## src/rtl/mu0_control.sv

```systemverilog
// mu0_control: MU0 fetch/execute control FSM with memory Ready wait states.
// Optional sticky illegal-opcode trap enabled by MU0_CTRL_ILLEGAL_TRAP_EN.
module mu0_control (
  input  logic       Clk,
  input  logic       Reset,
  input  logic [3:0] F,
  input  logic       N,
  input  logic       Z,
  input  logic       Ready,
  output logic       Addr_sel,
  output logic       X_sel,
  output logic       Y_sel,
  output logic [1:0] ALU_fn,
  output logic       Acc_En,
  output logic       PC_En,
  output logic       IR_En,
  output logic       Rd,
  output logic       Wr,
  output logic       Halted,
  output logic       Illegal
);
  typedef enum logic [1:0] {FETCH, EXECUTE, HALT} state_t;
  state_t state_q, state_d;
  logic   trap;
  always_ff @(posedge Clk)
    if (!Reset) state_q <= FETCH;
    else        state_q <= state_d;
  always_comb begin
    state_d  = state_q;
    Addr_sel = 1'b0;
    X_sel    = 1'b0;
    Y_sel    = 1'b0;
    ALU_fn   = 2'b00;
    Acc_En   = 1'b0;
    PC_En    = 1'b0;
    IR_En    = 1'b0;
    Rd       = 1'b0;
    Wr       = 1'b0;
    Halted   = 1'b0;
    trap     = 1'b0;
    case (state_q)
      FETCH: begin
        Rd      = 1'b1;
        X_sel   = 1'b1;
        ALU_fn  = 2'b10;
        IR_En   = Ready;
        PC_En   = Ready;
        state_d = Ready ? EXECUTE : FETCH;
      end
      EXECUTE: begin
        case (F)
          4'h0, 4'h1, 4'h2, 4'h3: begin
            Addr_sel = 1'b1;
            Rd       = F != 4'h1;
            Wr       = F == 4'h1;
            ALU_fn   = F == 4'h2 ? 2'b01 : F == 4'h3 ? 2'b11 : 2'b00;
            Acc_En   = Ready & (F != 4'h1);
            state_d  = Ready ? FETCH : EXECUTE;
          end
          4'h4, 4'h5, 4'h6: begin
            Y_sel   = 1'b1;
            PC_En   = F == 4'h4 ? 1'b1 : F == 4'h5 ? ~N : ~Z;
            state_d = FETCH;
          end
          4'h7: state_d = HALT;
          default: begin
`ifdef MU0_CTRL_ILLEGAL_TRAP_EN
            trap    = 1'b1;
            state_d = HALT;
`else
            state_d = FETCH;
`endif
          end
        endcase
      end
      HALT:    Halted  = 1'b1;
      default: state_d = FETCH;
    endcase
    if (!Reset) begin
      Addr_sel = 1'b0;
      X_sel    = 1'b0;
      Y_sel    = 1'b0;
      ALU_fn   = 2'b00;
      Acc_En   = 1'b0;
      PC_En    = 1'b0;
      IR_En    = 1'b0;
      Rd       = 1'b0;
      Wr       = 1'b0;
      Halted   = 1'b0;
    end
  end
`ifdef MU0_CTRL_ILLEGAL_TRAP_EN
  logic illegal_q, illegal_d;
  always_comb illegal_d = illegal_q | trap;
  always_ff @(posedge Clk)
    if (!Reset) illegal_q <= 1'b0;
    else        illegal_q <= illegal_d;
  assign Illegal = Reset & illegal_q;
`else
  logic unused_trap;
  assign unused_trap = trap;
  assign Illegal     = 1'b0;
`endif
endmodule

```

## config.mk

```make
export PLATFORM = ihp-sg13g2
export DESIGN_NAME = mu0_control
export DESIGN_NICKNAME = d
export VERILOG_FILES = /design/src/rtl/mu0_control.sv
export SDC_FILE = /design/constraint.sdc
export NUM_CORES = 1
export LEC_CHECK = 0
export ABC_AREA = 1
export BUFFER_PORTS_ARGS = -buffer_cell sg13g2_buf_1
export CORE_AREA = 22 22 85 88
export DETAILED_ROUTE_END_ITERATION = 16
export DIE_AREA = 0 0 107 110
export PLACE_DENSITY_LB_ADDON = 0.05
export SETUP_SLACK_MARGIN = 0.1
export SLEW_MARGIN = 20
export SYNTH_ARGS = -nofsm -noshare
export SYNTH_HDL_FRONTEND = slang
export SYNTH_SLANG_ARGS = --single-unit
```

## constraint.sdc

```tcl
create_clock -name Clk -period 0.8 [get_ports Clk]
set_clock_uncertainty 0.05 [all_clocks]
set_input_delay 0 -clock Clk [delete_from_list [all_inputs] [get_ports Clk]]
set_output_delay 0 -clock Clk [all_outputs]
set_load 0.01 [all_outputs]
```

==> results of run 1 <==
layout by cell type (no fill, tap or decap), drive strengths merged:
master	instances
buf	30
dfrbpq	2
dlygate4sd3	1
inv	13
nand2	12
nand3	1
nor2	5
nor2b	1
nor3	2
o21ai	5
tiehi	2
tielo	1
routing by layer:
layer | vias to the layer above | global-route usage, %
Metal2 | 122 | 3.59
Metal3 | 0 | 4.11
Metal5 | - | 0
Metal4 | 0 | 0
Metal1 | 185 | -
through the flow:
step           TNS, ps  hold WS (ps)  area, um2  power (uW)
6_report          -314          93.1        735         336
5_1_grt          -1130           120        735         361
4_1_cts           -439          95.8        715         340
3_5_place_dp         0           130        577         214
3_3_place_gp         0           125        577         216
2_1_floorplan        0          18.0        446         182
worst reg2reg max path: stages (launching register included):
cell,delay (ps)
dfrbpq_2,180
inv_4,30
nand2_2,50
nor2_2,90
nand2_2,70
buf_1,70
buf_1,60
o21ai_1,100
how the worst min path moves through the flow:
stage	cells after the start	to	from
after global routing	3	state_q[1]	F[1]
after floorplan	2	Y_sel	F[2]
final	3	state_q[1]	F[1]
after CTS	3	state_q[1]	F[1]
after global placement	2	state_q[0]	Ready
after detailed placement	2	state_q[0]	Ready
timing repair:
item,in CTS,in global routing
setup buffers,6,2
hold buffers,1,0
endpoints found under the setup margin,11,11
pin swaps,2,1
gates resized for setup,16,2
endpoints found under the hold margin,1,0
power breakdown:
group | internal, uW | switching [uW] | total [uW]
Combinational | 39.5 | 47.7 | 87.1
Clock | 72.6 | 32.9 | 106
Sequential | 142 | 1.49 | 143
cell families after synthesis:
group | count (synthesis) | synth area share [%]
and+or+nand+nor | 21 | 43.0
buffers and inverters | 14 | 21.1
AOI/OAI and AO/OA | 5 | 10.3
DFF | 2 | 22.3
other | 2 | 3.31
final cells by class:
| class | instances | area (um2) |
|---|---|---|
| Multi-Input combinational cell | 26 | 252 |
| Timing Repair Buffer | 28 | 247 |
| Tie cell | 3 | 21.8 |
| Clock buffer | 3 | 27.2 |
| Fill cell | 327 | 3310 |
| Inverter | 13 | 85.3 |
| Sequential cell | 2 | 102 |
==> impl_metrics.ini, run 1 <==
[outcome]
failed_checks = setup timing
outcome = finished, violations left

[clock_tree]
cts_tree = built
clock-root-buffer = buf_2
path_clk_slew_ps = 20
cts_made_buffers = 3
htreeDepth = 1
clock_sinks = 2
clock_latency_ps = 130
cts_buffer_depth = 2

[global_routing]
antenna_found_initial = 0
grt_pass1_vias = 362
track_usage_pct = 1.95
grt_overflow_total = 0
grt_start_max_net_pins = 8
grt_pass1_wl_um = 2310

[setup_path]
reg2reg_from = state_q[1]
path_max_fanout = 7
endpoint_kind = primary output
critical-path-top-delay-family = simple AND/OR/NAND/NOR gates
critical_path_depth = 7
worst_path_max_delay_cell = dfrbpq_2
crit_required_ps = 750
reg2reg_depth = 7
critPathKind = reg2out
max_stage_delay_ps = 180
worstSetupStartpointType = flip-flop
startpoint = state_q[1]
rrSetupSlack_ps = -40
cp_num_buf_inv = 3
reg2reg_to = state_q[1]
crit_end = ALU_fn[0]
path_cells = inv_4 -> nand2_2 -> nor2_2 -> nand2_2 -> buf_1 -> nor2_2 -> buf_2
crit_arrival_ps = 800

[die]
initial_utilization_pct = 10.9
row_count = 17
ioPinCount = 21
tapCellCount = 0
die_x_um = 107
fp.dieH_um = 110
die-area_mm2 = 0.0118
core_mm2 = 0.00404

[synthesis]
yosysSeqAreaShare_pct = 22.3
yosys.cell_types.count = 15
synth.top_cell.area_share_pct = 22.3
synth_common_cells = inv_1, nand2_1, o21ai_1, nand2_2, nor2_2
ys_ff_latch = 2
netlist_area_um2 = 439
post-synth-top-area-cell = dfrbpq_1
syn_inst = 44
synth-main-ff-cell = dfrbpq_1
synthTopCellsByArea = dfrbpq_1, nand2_1, inv_1, o21ai_1, nand2_2
syn_area_per_cell_um2 = 9.98
yosysWarningCount = 1
yosysMostFrequentCell = inv_1

[job]
max_cap_viol_count = 0

[place]
dp.cells = 63
pre_cts_ws_ps = 14.4
portBuffers = 19
place_congestion = 0.517
dp_hpwl_um = 1280

[layout]
nets = 86
largest_register_ffs = 2
synthToLayoutAreaGrowth_pct = 67.4
num_antenna_cells = 0
stdcell_count = 75
largestRegisters = state_q (2)
layout-drive-gt1-share_pct = 42.7
utilization_pct = 18.2
top_register = state_q

[timing]
rsz0062_at_grt = true
hold_violations = 0
relSlewSlack_pct = 95.7
fmax_mhz = 1170
slew_violations = 0
setup_violations = 10
worst_slack_ps = -53.0
drv_fanout = 0
min_period_ps = 853
tightestPinTransition_ps = 109
fin_crit_sh_pct = 107

[detailed_routing]
routed.top_layer = Metal3
drtAntennaViolNets = 0
firstDrtPassIters = 2
wl_um = 1490
routedWlPerCell_um = 19.8
vias = 307
metal3WireLength_um = 839
drc_errors = 0
drt_iter0_drc = 18
routed-wl-metal4_um = 0
vias_per_cell = 4.09
wl_metal2_um = 646

[power_and_ir_drop]
ir_worst_vdd_uv = 1100
power.density_mw_per_mm2 = 457
p_leak_uw = 0.205

[worst_hold_path]
hp-class = in2reg
(Power assumes the default switching activity.)
==> run 2, diff against run 1 <==
--- a/config.mk
+++ b/config.mk
@@ -11,8 +11,11 @@
 export DETAILED_ROUTE_END_ITERATION = 16
 export DIE_AREA = 0 0 107 110
 export PLACE_DENSITY_LB_ADDON = 0.05
+export REMOVE_ABC_BUFFERS = 1
 export SETUP_SLACK_MARGIN = 0.1
+export SKIP_CTS_REPAIR_TIMING = 1
 export SLEW_MARGIN = 20
 export SYNTH_ARGS = -nofsm -noshare
 export SYNTH_HDL_FRONTEND = slang
 export SYNTH_SLANG_ARGS = --single-unit
+export TNS_END_PERCENT = 1
==> run 2 against run 1 <==
The run still ends with setup timing unresolved; core utilization is 2.0 points lower; global-route usage is 0.18 points lower; worst hold slack worse by 26 ps; flip-flop and latch count unchanged; power down 3.4%; combinational power fell by 14%; largest power group unchanged; highest routed layer is now Metal4.
==> impl_metrics.ini, run 2 (synthesis results as in run 1) <==
[outcome]
outcome = finished, violations left
failed_checks = setup timing

[die]
fp.dieH_um = 110
tapCellCount = 0
die-area_mm2 = 0.0118
initial_utilization_pct = 10.9
core_mm2 = 0.00404
die_x_um = 107
row_count = 17
ioPinCount = 21

[timing]
fmax_mhz = 1160
slew_violations = 0
rsz0062_at_grt = true
min_period_ps = 864
tightestPinTransition_ps = 132
worst_slack_ps = -64.4
whs_ps = 67.0
drv_fanout = 0
relSlewSlack_pct = 94.7
hold_violations = 0
setup_violations = 5
fin_crit_sh_pct = 108

[setup_path]
endpoint_kind = primary output
max_stage_delay_ps = 180
critical_path_depth = 7
critPathKind = reg2out
crit_arrival_ps = 810
cpMostUsedCell = nand2_2
path_max_fanout = 7
worstSetupStartpointType = flip-flop
critical-path-top-delay-family = simple AND/OR/NAND/NOR gates
reg2reg_depth = 6
crit_required_ps = 750
worst_path_max_delay_cell = dfrbpq_2
cp_num_buf_inv = 3
path_cells = inv_4 -> nand2_2 -> nor2_2 -> nand2_2 -> buf_1 -> nor2_1 -> buf_2

[layout]
fill_cells = 322
layout-drive-gt1-share_pct = 37.7
finalInstanceArea_um2 = 655
synthToLayoutAreaGrowth_pct = 49.2
nets = 80
regArea_um2 = 102
largestRegisters = state_q (2)
largest_register_ffs = 2
multiInputGateArea_um2 = 234
final_cell_mix = buf_2, buf_1, inv_1, nand2_1, o21ai_1
num_antenna_cells = 0
top_register = state_q

[clock_tree]
htreeDepth = 1
cts_tree = built
path_clk_slew_ps = 20
clock_latency_ps = 130
clock_sinks = 2
cts_buffer_depth = 2
cts_made_buffers = 3
clock-root-buffer = buf_2

[detailed_routing]
drt_iter0_drc = 5
wl_um = 1410
vias_per_cell = 4.39
firstDrtPassIters = 4
vias = 303
drc_errors = 0
drtAntennaViolNets = 0
routedWlPerCell_um = 20.4

[power_and_ir_drop]
p_leak_uw = 0.210
ir_worst_vdd_uv = 3180
power.density_mw_per_mm2 = 495

[global_routing]
grt_start_max_net_pins = 8
grt_pass1_vias = 345
antenna_found_initial = 0
grt_overflow_total = 0
track_usage_pct = 1.77
grt_pass1_wl_um = 2070

[place]
postPlaceCellArea_um2 = 577
dp_hpwl_um = 1270
place_congestion = 0.526
portBuffers = 19

[job]
max_cap_viol_count = 0

[worst_hold_path]
hp-class = in2reg
hold_depth = 3
## run 2: cell count changes in the layout (fill, tap and decap cells not counted)
cell / delta
buf_8: -1
nor3_2: -1
nand2_2: -2
nor2_1: +1
nor2_2: -1
buf_2: -1
buf_1: -4
nand2_1: +2
nor3_1: +1
## run 2: cell type report
class	instances	area share, %
Tie cell	3	3.32
Multi-Input combinational cell	26	35.7
Timing Repair Buffer	22	28.3
Sequential cell	2	15.5
Inverter	13	13.0
Clock buffer	3	4.16
## run 2: worst min-delay path, cell delays in order
cell and delay [ps]:
buf_1 90, nand2_2 50, o21ai_1 60
## run 2: worst paths after layout
kind,endpoint,from,slack [ps]
max,ALU_fn[0],state_q[1],-60
min,state_q[1],F[2],70
max reg2reg,state_q[0],state_q[1],10
min reg2reg,state_q[1],state_q[1],330
## run 2: through the flow
| stage | utilization (%) | instances | setup TNS [ps] | setup slack, ps | power (uW) |
|---|---|---|---|---|---|
| 2_1_floorplan | - | 44 | 0 | 81.9 | 181 |
| 3_3_place_gp | 14.3 | 63 | 0 | 25.7 | 216 |
| 4_1_cts | 15.0 | 66 | -452 | -92.8 | 323 |
| 6_report | 16.2 | 69 | -251 | -64.4 | 324 |
| 3_5_place_dp | 14.3 | 63 | 0 | 38.4 | 213 |
| 5_1_grt | 16.2 | 69 | -890 | -158 | 349 |
## run 2: per-layer routing
layer / routed length, um / GRT usage [%] / vias up
Metal1: - / - / 173
Metal4: 11 / 0 / 0
Metal5: 0 / 0 / -
Metal2: 547 / 2.90 / 128
Metal3: 851 / 4.01 / 2
## run 2: power by group
part | internal [uW] | switching (uW)
registers | 142 | 2.45
logic | 31.9 | 43.3
clock network | 72.5 | 32.2
total | 246 | 78.0
==> run 3, diff against run 2 <==
--- a/config.mk
+++ b/config.mk
@@ -7,9 +7,9 @@
 export LEC_CHECK = 0
 export ABC_AREA = 1
 export BUFFER_PORTS_ARGS = -buffer_cell sg13g2_buf_1
-export CORE_AREA = 22 22 85 88
+export CORE_AREA = 18 18 81 84
 export DETAILED_ROUTE_END_ITERATION = 16
-export DIE_AREA = 0 0 107 110
+export DIE_AREA = 0 0 99 102
 export PLACE_DENSITY_LB_ADDON = 0.05
 export REMOVE_ABC_BUFFERS = 1
 export SETUP_SLACK_MARGIN = 0.1
==> run 3 against run 2 <==
The flow finishes with violations (hold timing, setup timing); global-route usage is 0.17 points higher; setup slack hardly changed; sequential share of layout area is 0.22 points higher; largest cell class unchanged; worst hold slack worse by 78 ps; final area is 1.4% lower; first-iteration DRC count is 80% higher; combinational power is 5.8% lower; clock power hardly changed; maximum frequency hardly changed.
==> impl_metrics.ini, run 3 (synthesis results as in run 1) <==
[layout]
synthToLayoutAreaGrowth_pct = 47.1
largestRegisters = state_q (2)
fill_cells = 324
top_register = state_q
stdcell_count = 69
finalInstanceArea_um2 = 646
layout_commonest_cell = buf_1
layout-drive-gt1-share_pct = 36.2
utilization_pct = 16.1
num_antenna_cells = 0
regArea_um2 = 102
nets = 80
largest_register_ffs = 2
multiInputGateArea_um2 = 238
final_cell_mix = buf_1, buf_2, inv_1, nand2_1, o21ai_1

[global_routing]
grt_pass1_vias = 329
grt_pass1_wl_um = 2040
track_usage_pct = 1.94
grt_overflow_total = 0
grt_start_max_net_pins = 8
antenna_found_initial = 0

[power_and_ir_drop]
p_comb_share_pct = 22.0
netSwitchingFraction_pct = 24.4
power.density_mw_per_mm2 = 498
ir_worst_vdd_uv = 577
switchingPower_uw = 78.6
p_leak_uw = 0.207
seqPwrFrac_pct = 44.7
internal_power_uw = 243
p_clk_share_pct = 33.2

[detailed_routing]
metal3WireLength_um = 649
routed-wl-metal4_um = 0
drc_errors = 0
vias = 280
routedWlPerCell_um = 18.6
drtAntennaViolNets = 0
drt_iter0_drc = 9
wl_metal2_um = 636
vias_per_cell = 4.06
wl_um = 1290
firstDrtPassIters = 2

[timing]
rsz0062_at_grt = true
hold_violations = 1
fmax_mhz = 1160
drv_fanout = 0
tightestPinTransition_ps = 140
whs_ps = -10.6
min_period_ps = 864
relSlewSlack_pct = 94.4
fin_crit_sh_pct = 108
worst_slack_ps = -64.1
setup_violations = 8
slew_violations = 0

[setup_path]
reg2reg_from = state_q[1]
crit_arrival_ps = 810
path_max_fanout = 6
path_cells = inv_4 -> nand2_2 -> nor2_2 -> nand2_2 -> buf_1 -> nor2_1 -> buf_2
critPathKind = reg2out
endpoint_kind = primary output
startpoint = state_q[1]
crit_required_ps = 750
worstSetupStartpointType = flip-flop
cp_num_buf_inv = 3
critical-path-top-delay-family = simple AND/OR/NAND/NOR gates
max_stage_delay_ps = 180
cpMostUsedCell = nand2_2
rrSetupSlack_ps = 0
worst_path_max_delay_cell = dfrbpq_2

[die]
die_x_um = 99
initial_utilization_pct = 11.0
ioPinCount = 21
die-area_mm2 = 0.0101
fp.dieH_um = 102
row_count = 17
core_mm2 = 0.00401
tapCellCount = 0

[clock_tree]
cts_made_buffers = 3
htreeDepth = 1
path_clk_slew_ps = 20
cts_buffer_depth = 2
cts_tree = built
clock-root-buffer = buf_2
clock_latency_ps = 130
clock_sinks = 2

[place]
portBuffers = 19
dp_hpwl_um = 1160
place_congestion = 0.499
dp.cells = 63
postPlaceCellArea_um2 = 577

[job]
max_cap_viol_count = 0

[worst_hold_path]
hp-class = in2reg
min-delay-start = Ready

[outcome]
outcome = finished, violations left
failed_checks = hold timing, setup timing
==> run 3: final cells by class <==
type	instances	share of cell area (%)
clock buffers	3	4.21
inverters	13	13.2
multi-input cells	26	36.8
flip-flops and latches	2	15.7
tie cells	3	3.37
repair buffers	22	26.7
==> run 3: final timing paths <==
path | end | depth (start not counted)
setup / recovery | Wr | 7
hold / removal | state_q[0] | 2
setup reg to reg | state_q[0] | 6
hold reg to reg | state_q[1] | 4
==> run 3: metal layers <==
| metal | vias up | GRT usage [%] | part of all wire (%) |
|---|---|---|---|
| Metal1 | 173 | - | - |
| Metal2 | 107 | 4.51 | 49 |
| Metal3 | 0 | 3.34 | 51 |
| Metal4 | 0 | 0 | 0 |
| Metal5 | - | 0 | 0 |
==> run 3: through the flow <==
stage / TNS, ps / hold WS [ps] / power [uW] / setup slack (ps)
2_1_floorplan: 0 / 18.0 / 181 / 81.9
3_5_place_dp: -1.68 / 129 / 213 / -1.68
5_1_grt: -977 / 14.4 / 350 / -136
4_1_cts: -566 / -8.13 / 325 / -110
3_3_place_gp: 0 / 122 / 214 / 1.69
6_report: -286 / -10.6 / 322 / -64.1
==> run 3: power by group through the flow <==
stage	clock [uW]	combinational, uW	sequential (uW)
final	107	70.9	144
after global routing	123	83.0	145
after CTS	112	69.6	143
after detailed placement	0	69.3	144
after global placement	0	70.6	144
after floorplan	0	38.3	143
